$ cat config.mk
export PLATFORM = asap7
export DESIGN_NAME = rggen_backdoor_ctrl
export DESIGN_NICKNAME = d
export VERILOG_FILES = /design/src/rtl/rggen_backdoor_ctrl_pkg.sv /design/src/rtl/rggen_backdoor_wait_counter.sv /design/src/rtl/rggen_backdoor_ctrl.sv
export SDC_FILE = /design/constraint.sdc
export NUM_CORES = 1
export LEC_CHECK = 0
export ABC_CLOCK_PERIOD_IN_PS = 340
export BUFFER_PORTS_ARGS = -buffer_cell BUFx3_ASAP7_75t_R
export CORE_UTILIZATION = 40
export CORNER = TC
export CTS_CLUSTER_SIZE = 8
export DETAILED_ROUTE_END_ITERATION = 16
export MAX_ROUTING_LAYER = M5
export PLACE_DENSITY_LB_ADDON = 0.15
export REMOVE_ABC_BUFFERS = 1
export SLEW_MARGIN = 20
export SYNTH_ARGS = -nofsm -noshare
export SYNTH_HDL_FRONTEND = slang
export SYNTH_SLANG_ARGS = --single-unit
export TNS_END_PERCENT = 50
$ cat constraint.sdc
# times in ps, capacitances in fF
create_clock -name i_clk -period 340 [get_ports i_clk]
set_input_delay 17 -clock i_clk [delete_from_list [all_inputs] [get_ports i_clk]]
set_output_delay 17 -clock i_clk [all_outputs]
set_load 1 [all_outputs]
$ cat src/rtl/rggen_backdoor_ctrl_pkg.sv
// Shared types for the register backdoor access controller.
package rggen_backdoor_ctrl_pkg;

  typedef enum logic [1:0] {
    ST_IDLE    = 2'd0,
    ST_WAIT    = 2'd1,
    ST_ACCESS  = 2'd2,
    ST_RELEASE = 2'd3
  } bd_state_e;

  function automatic logic is_access(input bd_state_e s);
    return (s == ST_ACCESS);
  endfunction

endpackage

$ cat src/rtl/rggen_backdoor_wait_counter.sv
// Saturating cycle counter measuring how long a backdoor request is held off.
module rggen_backdoor_wait_counter #(
  parameter int WIDTH = 16
) (
  input  logic             i_clk,
  input  logic             i_rst,
  input  logic             i_clear,
  input  logic             i_enable,
  output logic [WIDTH-1:0] o_count
);

  logic [WIDTH-1:0] r_count;

  function automatic logic [WIDTH-1:0] sat_inc(input logic [WIDTH-1:0] v);
    return (&v) ? v : v + WIDTH'(1);
  endfunction

  always_ff @(posedge i_clk) begin
    if (i_rst) begin
      r_count <= '0;
    end else if (i_clear) begin
      r_count <= '0;
    end else if (i_enable) begin
      r_count <= sat_inc(r_count);
    end
  end

  assign o_count = r_count;

endmodule

$ cat src/rtl/rggen_backdoor_ctrl.sv
// Arbitrates a backdoor field access against frontdoor bus traffic and
// applies it to the field as a single strobe, then acknowledges it.
module rggen_backdoor_ctrl
  import rggen_backdoor_ctrl_pkg::*;
#(
  parameter int DATA_WIDTH       = 32,
  parameter int WAIT_COUNT_WIDTH = 16
) (
  input  logic                        i_clk,
  input  logic                        i_rst,
  input  logic                        i_bd_request,
  input  logic                        i_bd_write,
  input  logic [DATA_WIDTH-1:0]       i_bd_mask,
  input  logic [DATA_WIDTH-1:0]       i_bd_data,
  output logic                        o_bd_ack,
  output logic [DATA_WIDTH-1:0]       o_bd_read_data,
  output logic [WAIT_COUNT_WIDTH-1:0] o_bd_wait_cycles,
  input  logic                        i_frontdoor_valid,
  output logic                        o_backdoor_valid,
  output logic                        o_pending_valid,
  output logic [DATA_WIDTH-1:0]       o_read_mask,
  output logic [DATA_WIDTH-1:0]       o_write_mask,
  output logic [DATA_WIDTH-1:0]       o_write_data,
  input  logic [DATA_WIDTH-1:0]       i_value
);

  bd_state_e             r_state;
  bd_state_e             w_next;
  logic                  w_capture;
  logic                  w_clear;
  logic                  w_enable;
  logic                  w_access;
  logic                  r_write;
  logic [DATA_WIDTH-1:0] r_mask;
  logic [DATA_WIDTH-1:0] r_data;
  logic [DATA_WIDTH-1:0] r_read_data;
  logic                  r_ack;

  always_ff @(posedge i_clk) begin
    if (i_rst) begin
      r_state <= ST_IDLE;
    end else begin
      r_state <= w_next;
    end
  end

  // A frontdoor access on the capture cycle sends the request to WAIT;
  // once in ACCESS the strobe is unconditional.
  always_comb begin
    w_next    = r_state;
    w_capture = 1'b0;
    w_clear   = 1'b0;
    w_enable  = 1'b0;
    case (r_state)
      ST_IDLE: begin
        if (i_bd_request) begin
          w_capture = 1'b1;
          w_clear   = 1'b1;
          w_next    = i_frontdoor_valid ? ST_WAIT : ST_ACCESS;
        end
      end
      ST_WAIT: begin
        w_enable = 1'b1;
        if (!i_frontdoor_valid) begin
          w_next = ST_ACCESS;
        end
      end
      ST_ACCESS: begin
        w_next = ST_RELEASE;
      end
      ST_RELEASE: begin
        if (!i_bd_request) begin
          w_next = ST_IDLE;
        end
      end
      default: begin
        w_next = ST_IDLE;
      end
    endcase
  end

  always_ff @(posedge i_clk) begin
    if (i_rst) begin
      r_write <= 1'b0;
      r_mask  <= '0;
      r_data  <= '0;
    end else if (w_capture) begin
      r_write <= i_bd_write;
      r_mask  <= i_bd_mask;
      r_data  <= i_bd_data;
    end
  end

  assign w_access = is_access(r_state);

  // Read data and ack are registered off the ACCESS cycle so they appear together.
  always_ff @(posedge i_clk) begin
    if (i_rst) begin
      r_read_data <= '0;
      r_ack       <= 1'b0;
    end else begin
      r_ack <= w_access;
      if (w_access) begin
        r_read_data <= i_value & r_mask;
      end
    end
  end

  rggen_backdoor_wait_counter #(
    .WIDTH (WAIT_COUNT_WIDTH)
  ) u_wait_counter (
    .i_clk    (i_clk),
    .i_rst    (i_rst),
    .i_clear  (w_clear),
    .i_enable (w_enable),
    .o_count  (o_bd_wait_cycles)
  );

  assign o_backdoor_valid = w_access;
  assign o_pending_valid  = (r_state == ST_WAIT);
  assign o_write_mask     = (w_access && r_write)  ? r_mask : '0;
  assign o_read_mask      = (w_access && !r_write) ? r_mask : '0;
  assign o_write_data     = w_access ? r_data : '0;
  assign o_bd_ack         = r_ack;
  assign o_bd_read_data   = r_read_data;

endmodule
# After elaboration in Yosys (flattened, before gate mapping)
# Index checks and enable logic that the tools add are counted.
# totals
register_bits,116
in_bits,101
out_inout_bits,147
wordCells,35
# classes
addsub,1
eq_ne,6
mux,11
bitwise_logic,2
reduce_logical,8
# op_table
op,count
32-bit 2-to-1 mux,3
32-bit bitwise AND,1
16-bit by 1-bit adder with 16-bit output (second input constant),1
16-bit AND reduction,1
2-bit 2-to-1 mux,4
2-bit case mux with 4 select lines,1
2-bit inequality test (second input constant),3
2-bit equality test (second input constant),2
1-bit 2-to-1 mux,3
3-bit AND reduction,1
2-bit by 1-bit equality test with 1-bit output (second input constant),1
1-bit logical AND,2
2-bit logical NOT,1
2-bit AND reduction,1
2-bit OR reduction,1
1-bit logical NOT,1
1-bit NOT,1

# Depth between registers and ports, before layout
# Gate-level depths: netlist (run 1).
# depth
depth_word,3
depth_mapped,8
ltp_nobuf,5

# Hierarchy
# Synthesis (run 1) repeated with hierarchy kept, for this count alone.
# unflattened
cells_unflattened,656
hier_area_um2,82.231
# modules_own_cells
mod,n_inst,cells_each,area_per_inst_um2,seq_area_each_um2
rggen_backdoor_ctrl,1,553,69.488,29.160
rggen_backdoor_wait_counter,1,103,12.743,4.666

# Worst setup path after synthesis (run 1)
# No wires, ideal clock.
# synth_path
kind,reg2reg
from,register u_wait_counter.r_count[9] (netlist: u_wait_counter.o_count[9])
to,register u_wait_counter.r_count[3] (netlist: u_wait_counter.o_count[3])
setup_time_ps,20.1
arrival_ps,252.9
required_time_ps,319.9
path_slack_ps,67.0
stages_incl_launch_ff,6
n_path_buf,1
period_less_slack_ps,273.0
path_cell_list,DFFHQNx1 OR4x2 OR4x2 BUFx6f NAND3x2 AND3x2
# synth_between
elab_chain_len,3
# synth_rtl
element,line_no,source
"start, declared",rggen_backdoor_wait_counter.sv:12,logic [WIDTH-1:0] r_count;
"start signal, assigned",rggen_backdoor_wait_counter.sv:24,r_count <= sat_inc(r_count);
16-bit AND reduction,rggen_backdoor_wait_counter.sv:15,return (&v) ? v : v + WIDTH'(1);
1-bit NOT (no line),n/a,
2-bit AND reduction (no line),n/a,
# No other way between the ends.
# A chain may end at the register's enable or synchronous reset.

# Final worst setup path (run 1)
# layout_path
from,register r_state[0]
to,output o_write_mask[10]
# layout_between
elab_chain_len,3
# layout_rtl
element,line_no,source
"start, declared",rggen_backdoor_ctrl.sv:27,bd_state_e r_state;
"start signal, assigned",rggen_backdoor_ctrl.sv:43,r_state <= w_next;
2-bit equality test,rggen_backdoor_ctrl_pkg.sv:12,return (s == ST_ACCESS);
1-bit logical AND,rggen_backdoor_ctrl.sv:121,assign o_write_mask = (w_access && r_write) ? r_mask : '0;
32-bit 2-to-1 mux,rggen_backdoor_ctrl.sv:121,
"end, declared",rggen_backdoor_ctrl.sv:22,"output logic [DATA_WIDTH-1:0] o_write_mask,"
# No other way between the ends.

==> flow_summary.yaml, run 1 <==
critical_path:
  crit_type: "flip-flop to output pin"
  crit_slowest_cell: "DFFHQNx2"
  reg2reg_to: "r_mask[9]"
  crit_fanout: 13
  reg2regPathDepth: 6
  path_cells: "INVx1 > BUFx3 > OR3x1 > BUFx5 > NOR2x1 > BUFx3"
  worstReg2RegStart: "r_state[0]"
  crit_arrival_ps: 310
  path_buf_inv: 4
  endpoint_kind: "output pin"
  crit_required_ps: 323
  rrSetupSlack_ps: 28
  crit_path_frequent_cell: "BUFx3"
  crit_family: "buffers and inverters"
  startpoint_type: "flip-flop"
  critPathMaxStageDelay_ps: 66
sta:
  hold_viol: 0
  worstMarginPinSlew_ps: 209
  drv_slew: 0
  whs_ps: 5.88
  fin_tns_setup_ps: 0
  setup_viol: 0
  fin_crit_ps: 327
  final.period_utilization_pct: 96.3
  achievable-frequency_mhz: 3050
  slew_headroom_pct: 34.7
  skew_ps: 4.56
yosys:
  netlist.area_leader.share_pct: 41.5
  synth_cell_types: 32
  synth_area_um2: 81.5
  synth_seq_cells: 116
  synth_top_flop_cell: "DFFHQNx1"
  synth_area_leader_cell: "DFFHQNx1"
  synth_cells: 656
  yosysWarnings: 1
  ys_top_cells_by_area: "DFFHQNx1 42%, OA211x2 10%, NAND2x1 7.7%"
  synth.avg_cell_area_um2: 0.124
  ys_async_sr_fraction_pct: 0
  yosysSeqAreaShare_pct: 41.5
detailed_routing:
  dr.pass1.iters: 4
  wl_per_cell_um: 1.82
  ant_nets: 0
  wl_mm: 2.31
  vias: 7730
  viasPerCell: 6.09
  drt_iter0_markers: 107
  drc_errors: 0
layout:
  multi_input_area_um2: 39.5
  diodes: 0
  instances_no_fill: 1270
  nets: 1255
  stdcell_area_um2: 129
  seqCellArea_um2: 33.8
  fillers: 1011
  drive_gt1_share_pct: 61.5
  final_common_cell: "BUFx2"
  layout.cells.most_common_list: "269 x BUFx2, 257 x BUFx3, 115 x DFFHQNx1, 83 x INVx1"
  area_delta_synth_final_pct: 58.5
power:
  power_switching_w: 0.000291
  pwr-share-clk_pct: 42.9
  p_int_w: 0.000923
  finalPower_w: 0.00121
  cellLeakagePower_nw: 136
  peakVddDrop_uv: 3630
  p_comb_share_pct: 18.9
  seqPwrFrac_pct: 38.2
  power_density_nw_per_um2: 9410
  swShare_pct: 24.0
min_path:
  hold_path.startpoint: "i_value[2]"
  holdCritPathClass: "input pin to flip-flop"
  hold_depth: 5
  min_delay_worst_endpoint: "o_bd_read_data[2]"
die:
  start_util_pct: 40.9
  coreArea_um2: 199
  die_x_um: 16.3
  fp-row-count: 52
  die_h_um: 16.3
  dieArea_um2: 265
  num_io_pins: 248
cts:
  clk_pin_slew_worst_paths_ps: 14
  cts_buffers: 17
  htreeDepth: 4
  tritoncts: "done"
  cts-root-buf: "BUFx4"
  cts_num_sinks: 116
  cts_buffer_depth: 2
  clkLatencyLatePin_ps: 81
run_status:
  outcome: "completed"
grt:
  grt_max_degree: 80
  grt_first_pass_wirelength_mm: 3.53
  grt-ovfl-total: 0
  grt_usage_pct: 13.4
  grt_pass1_vias: 7438
flow_run:
  drv_cap: 0
place:
  io_buffers: 247
  gp_congestion: 0.609
  dpl.cell_count: 968
  hpwl_mm: 1.52
  post_dp_cell_area_um2: 103
[routing by layer]
metal,vias to the layer above,routed length (um),global-route usage (%),share of wire (%)
M2,3958,810,20.6,35
M1,3150,-,-,-
M6,0,0,-,0
M5,0,114,3.94,4.9
M7,-,0,-,0
M3,487,1110,20.8,48
M4,135,274,5.22,12
[stage by stage]
stage                     worst slack, ps  util [%]
after detailed placement             36.5      51.8
after global placement               41.7      51.8
after floorplan                      -345         -
final                                12.6      64.7
after global routing                -3.51      64.7
after CTS                          -0.632      62.2
[registers in the layout, summed over array words and instances (netlist names)]
register and flops:
r_data 32, u_wait_counter.o_count 16, o_bd_read_data 32, r_write 1, r_state 2, o_bd_ack 1
r_mask 32
[synthesized netlist by cell type, drive strengths merged (3+ instances only)]
library cell	number
NOR2	71
OA211	72
DFFHQN	116
AND3	72
NOR3	5
OR3	6
NAND2	72
AOI21	3
BUF	52
AO21	9
OAI21	5
AND2	33
OA21	34
OR4	5
INV	87
[worst reg2reg max path, stage by stage (launching register included)]
cell and delay (ps):
DFFHQNx2 66, INVx1 17, OR3x1 39, BUFx6f 32
NAND2x1 93, OA211x2 32, BUFx2 19
[timing repair]
action,in CTS,in global routing
endpoints found under the setup margin,32,36
setup buffers,0,3
pin swaps,0,0
resized for setup,3,5
hold buffers,202,66
endpoints found under the hold margin,105,36
[power by group through the flow]
stage	Sequential, W	Combinational (W)	Clock [W]
finish	0.000464	0.000229	0.000521
global route	0.000465	0.000239	0.000539
floorplan	0.000476	0.000116	0
CTS	0.000464	0.000211	0.000525
global placement	0.000475	0.000162	0
detailed placement	0.000475	0.000163	0
[logic make-up after synthesis]
group           Yosys count  share of synthesized area [%]
compound gates          128                           18.0
flops                   116                           41.5
simple gates            273                           30.5
buf+inv                 139                           9.97
[final cells by class]
cell class / instances / share of cell area, %
clock buffer: 28 / 4.45
sequential: 116 / 26.2
timing repair buffer: 531 / 33.2
multi-input combinational: 401 / 30.6
tap: 104 / 2.35
inverter: 87 / 2.99
clock inverter: 3 / 0.169
[worst max path at each step]
stage / from / endpoint / slack, ps / cells after the start
3_3_place_gp: u_wait_counter.o_count[12] / u_wait_counter.o_count[10] / 42 / 4
2_1_floorplan: r_state[1] / o_bd_read_data[0] / -345 / 5
3_5_place_dp: u_wait_counter.o_count[12] / u_wait_counter.o_count[10] / 36 / 4
4_1_cts: r_state[0] / o_write_mask[31] / -0.6 / 6
5_1_grt: r_state[0] / o_write_mask[31] / -4 / 6
6_report: r_state[0] / o_write_mask[10] / 13 / 6
Power figures use the tool's default switching activity.
==> run 2: changes to the inputs <==
PLACE_DENSITY = 0.77   (was default)
PLACE_DENSITY_LB_ADDON = default   (was 0.15)
==> run 2 against run 1 <==
Against the previous run:
- clock skew is 0.83 ps higher
- total power down 0.14%
- largest power group unchanged
- sequential power about the same
- highest routed layer unchanged
- critical endpoint is now o_read_mask[14]
- combinational power about the same
- largest cell class unchanged
- worst hold slack better by 0.22 ps
==> flow_summary.yaml, run 2 (synthesis gave the netlist of run 1 again) <==
critical_path:
  critPathLaunch: "r_state[0]"
  crit_fanout: 33
  crit_type: "flip-flop to output pin"
  worstReg2RegStart: "r_state[0]"
  startpoint_type: "flip-flop"
  crit_required_ps: 323
  crit_path_frequent_cell: "BUFx3"
  path_cells: "BUFx3 > NAND2x1 > INVx2 > BUFx4 > AND3x1 > BUFx3"
  crit_slowest_cell: "DFFHQNx1"
  critPathMaxStageDelay_ps: 53
  reg2reg_to: "r_mask[2]"
  reg2regPathDepth: 6
  crit_end: "o_read_mask[14]"
  rrSetupSlack_ps: 26
  crit_arrival_ps: 301
  endpoint_kind: "output pin"
detailed_routing:
  ant_nets: 0
  vias: 7863
  drc_errors: 0
  wl_per_cell_um: 1.83
  dr.pass1.iters: 3
  wl_mm: 2.33
  drt_iter0_markers: 179
  viasPerCell: 6.18
cts:
  clkLatencyLatePin_ps: 82
  clk_pin_slew_worst_paths_ps: 14
  tritoncts: "done"
  cts_num_sinks: 116
  cts-root-buf: "BUFx4"
  htreeDepth: 4
  cts_buffer_depth: 2
  cts_buffers: 17
flow_run:
  drv_cap: 0
power:
  swShare_pct: 24.2
  p_int_w: 0.000919
  peakVddDrop_uv: 3820
  power_switching_w: 0.000293
  cellLeakagePower_nw: 136
  seqPwrFrac_pct: 38.3
  p_comb_share_pct: 18.9
  pwr-share-clk_pct: 42.8
  power_density_nw_per_um2: 9380
layout:
  nets: 1257
  instances_no_fill: 1273
  diodes: 0
  area_delta_synth_final_pct: 58.7
  drive_gt1_share_pct: 61.6
  layout.cells.most_common_list: "276 x BUFx2, 254 x BUFx3, 116 x DFFHQNx1, 82 x INVx1"
  stdcell_area_um2: 129
  final_common_cell: "BUFx2"
grt:
  grt-ovfl-total: 0
  grt_pass1_vias: 7171
  grt_usage_pct: 13.1
  grt_first_pass_wirelength_mm: 3.47
  grt_max_degree: 93
die:
  start_util_pct: 40.9
  num_io_pins: 248
  die_x_um: 16.3
  dieArea_um2: 265
  fp-row-count: 52
  die_h_um: 16.3
  coreArea_um2: 199
sta:
  rsz0062_at_grt: "no"
  setup_viol: 0
  slew_headroom_pct: 46.9
  achievable-frequency_mhz: 3150
  worstMarginPinSlew_ps: 170
  hold_viol: 0
  fin_tns_setup_ps: 0
  final.period_utilization_pct: 93.5
  drv_slew: 0
  fin_crit_ps: 318
  whs_ps: 6.10
  skew_ps: 5.39
place:
  gp_congestion: 0.609
  io_buffers: 247
  post_dp_cell_area_um2: 103
  dpl.cell_count: 967
  hpwl_mm: 1.44
min_path:
  holdCritPathClass: "input pin to flip-flop"
run_status:
  outcome: "completed"
[run 2: changes by cell type in the layout (fill, tap and decap cells not counted), sizes merged]
cell and change:
BUF +3
[run 2: worst max-delay path: cells and delay by family (launching register included)]
family,cells,cell delay [ps]
buffers and inverters,4,102
and+or+nand+nor,2,55
DFF,1,53
[run 2: what timing repair did]
item                       in CTS  in global routing
hold buffers                  202                 71
gates resized for setup         0                  4
setup buffers                   0                  1
setup endpoints to repair       0                 14
hold endpoints to repair      104                 39
[run 2: worst min-delay path by stage]
stage                             start            endpoint  cells past startpoint
after detailed placement  i_bd_data[27]          r_data[27]                      2
final                       i_value[30]  o_bd_read_data[30]                      5
after global placement    i_bd_data[23]          r_data[23]                      2
after floorplan            i_bd_data[0]           r_data[0]                      1
after CTS                   i_value[17]  o_bd_read_data[17]                      3
after global routing         i_value[4]   o_bd_read_data[4]                      5
[run 2: layout make-up]
type / instances / area, um^2
Tap cell: 104 / 3.03
Clock inverter: 3 / 0.219
Timing Repair Buffer: 533 / 43.1
Multi-Input combinational cell: 401 / 39.5
Clock buffer: 29 / 5.72
Inverter: 87 / 3.88
Fill cell: 925 / 70.1
Sequential cell: 116 / 33.8
[run 2: per-layer routing]
layer	global-route usage [%]	vias to the layer above	wire, um
M1	-	3155	-
M2	21.0	4037	812
M3	20.2	525	1140
M4	4.33	146	258
M5	3.77	0	122
M6	-	0	0
M7	-	-	0
[run 2: stage by stage]
step	utilization, %	power, W	setup WS [ps]
after floorplan	-	0.000592	-345
after global placement	51.8	0.000636	46.5
after detailed placement	51.8	0.000637	43.5
after CTS	62.1	0.00120	15.1
after global routing	64.8	0.00124	9.81
final	64.8	0.00121	22.2
[run 2: power by group through the flow]
stage	combinational, W	clock (W)	sequential [W]
global route	0.000239	0.000536	0.000465
finish	0.000229	0.000520	0.000464
floorplan	0.000116	0	0.000476
global placement	0.000161	0	0.000475
detailed placement	0.000162	0	0.000475
CTS	0.000211	0.000521	0.000464
==> run 3: changes to the inputs <==
HOLD_SLACK_MARGIN = 10.0   (was default)
==> run 3 against run 2 <==
Against the previous run:
- sequential power is essentially flat
- first-iteration DRC count grew 2.8%
- sequential cell count is the same
- sequential share of layout area shrank 0.48 points
- clock power is essentially flat
- fmax shrank 0.87%
- utilization grew 1.2 points
- critical path depth is the same
- final area grew 1.9%
- register-to-register slack gained 6 ps
- clock-buffer cell count is the same
- worst setup slack lost 2.8 ps
- critical path type unchanged
- largest power group unchanged
==> flow_summary.yaml, run 3 (synthesis gave the netlist of run 1 again) <==
run_status:
  outcome: "completed"
sta:
  worstMarginPinSlew_ps: 154
  skew_ps: 5.61
  hold_viol: 0
  slew_headroom_pct: 51.8
  drv_slew: 0
  fin_crit_ps: 321
  achievable-frequency_mhz: 3120
  final.period_utilization_pct: 94.3
  setup_viol: 0
  rsz0062_at_grt: "no"
critical_path:
  crit_required_ps: 323
  path_cells: "BUFx3 > NAND2x1 > INVx2 > BUFx3 > AND3x1 > BUFx3"
  crit_slowest_cell: "DFFHQNx1"
  path_buf_inv: 4
  crit_fanout: 32
  crit_arrival_ps: 304
  critPathMaxStageDelay_ps: 54
  crit_family: "buffers and inverters"
  reg2regPathDepth: 6
  critPathLaunch: "r_state[0]"
  startpoint_type: "flip-flop"
  worstReg2RegStart: "r_state[0]"
  crit_path_frequent_cell: "BUFx3"
  rrSetupSlack_ps: 31
  reg2reg_to: "r_mask[2]"
  crit_type: "flip-flop to output pin"
  endpoint_kind: "output pin"
detailed_routing:
  dr.pass1.iters: 4
  wl_per_cell_um: 1.82
  vias: 8016
  m2Wirelength_um: 825
  drt_iter0_markers: 184
  route.m3.wl_mm: 1.18
  drc_errors: 0
  viasPerCell: 6.14
  wl_m4_um: 252
  ant_nets: 0
  wl_mm: 2.38
die:
  die_h_um: 16.3
  coreArea_um2: 199
  num_io_pins: 248
  fp-row-count: 52
  dieArea_um2: 265
  die_x_um: 16.3
  start_util_pct: 40.9
place:
  hpwl_mm: 1.44
  io_buffers: 247
  gp_congestion: 0.609
cts:
  clkLatencyLatePin_ps: 82
  cts_buffers: 17
  cts_num_sinks: 116
  tritoncts: "done"
  cts-root-buf: "BUFx4"
  clk_pin_slew_worst_paths_ps: 15
  cts_buffer_depth: 2
  htreeDepth: 4
grt:
  grt_first_pass_wirelength_mm: 3.46
  grt-ovfl-total: 0
  grt_max_degree: 93
  grt_usage_pct: 13.1
  grt_pass1_vias: 7175
min_path:
  hold_depth: 5
  min_delay_worst_endpoint: "r_data[0]"
  hold_path.startpoint: "i_bd_data[0]"
  holdCritPathClass: "input pin to flip-flop"
power:
  finalPower_w: 0.00122
  peakVddDrop_uv: 3820
  power_density_nw_per_um2: 9230
  cellLeakagePower_nw: 141
layout:
  area_delta_synth_final_pct: 61.6
  diodes: 0
  drive_gt1_share_pct: 62.6
  fillers: 923
  multi_input_area_um2: 39.5
  nets: 1290
  seqCellArea_um2: 33.8
  layout.cells.most_common_list: "309 x BUFx2, 254 x BUFx3, 116 x DFFHQNx1, 82 x INVx1"
  final_util_pct: 66.0
  final_common_cell: "BUFx2"
flow_run:
  drv_cap: 0
[run 3: cell count changes in the layout (fill, tap and decap cells not counted), sizes merged]
cell,change
BUF,+33
[run 3: final cells by class]
type	count	share of cell area, %
Inverter	87	2.95
Timing Repair Buffer	566	34.5
Clock inverter	3	0.166
Sequential cell	116	25.7
Multi-Input combinational cell	401	30.0
Clock buffer	29	4.34
Tap cell	104	2.30
[run 3: how the worst max path moves through the flow]
stage | depth (start not counted) | endpoint
global placement | 4 | u_wait_counter.o_count[10]
global route | 6 | o_read_mask[27]
detailed placement | 4 | u_wait_counter.o_count[10]
floorplan | 5 | o_bd_read_data[0]
CTS | 6 | o_read_mask[7]
finish | 6 | o_read_mask[27]
[run 3: worst min-delay path, stage by stage]
cell	delay, ps
BUFx2	15
BUFx3	16
BUFx2	17
OA211x2	29
BUFx2	18
[run 3: through the flow]
step	instances	TNS [ps]	hold WS [ps]	setup slack [ps]	instance area, um^2
after detailed placement	967	0	51.5	43.5	103
final	1306	0	17.1	19.4	132
after CTS	1201	0	-30.9	15.1	124
after global routing	1306	0	11.2	7.24	132
after floorplan	604	-46631	36.4	-345	77.2
after global placement	967	0	51.3	46.5	103
[run 3: what timing repair did]
item / CTS / global route
gates resized for setup: 0 / 4
hold endpoints to repair: 105 / 39
setup endpoints to repair: 0 / 14
setup buffers: 0 / 1
hold buffers: 202 / 104
[run 3: per-layer routing]
layer	vias up	GRT usage [%]	share of wire, %
M1	3221	-	-
M2	4134	21.0	35
M3	515	20.2	50
M4	146	4.33	11
M5	0	3.80	5.1
M6	0	-	0
M7	-	-	0
[run 3: report_power, final]
| part | internal, W | leakage, nW | switching [W] | total (W) |
|---|---|---|---|---|
| registers | 0.000441 | 25.9 | 0.0000232 | 0.000464 |
| logic | 0.000133 | 106 | 0.0000984 | 0.000231 |
| clock network | 0.000347 | 8.71 | 0.000172 | 0.000520 |
| total | 0.000921 | 141 | 0.000294 | 0.00122 |
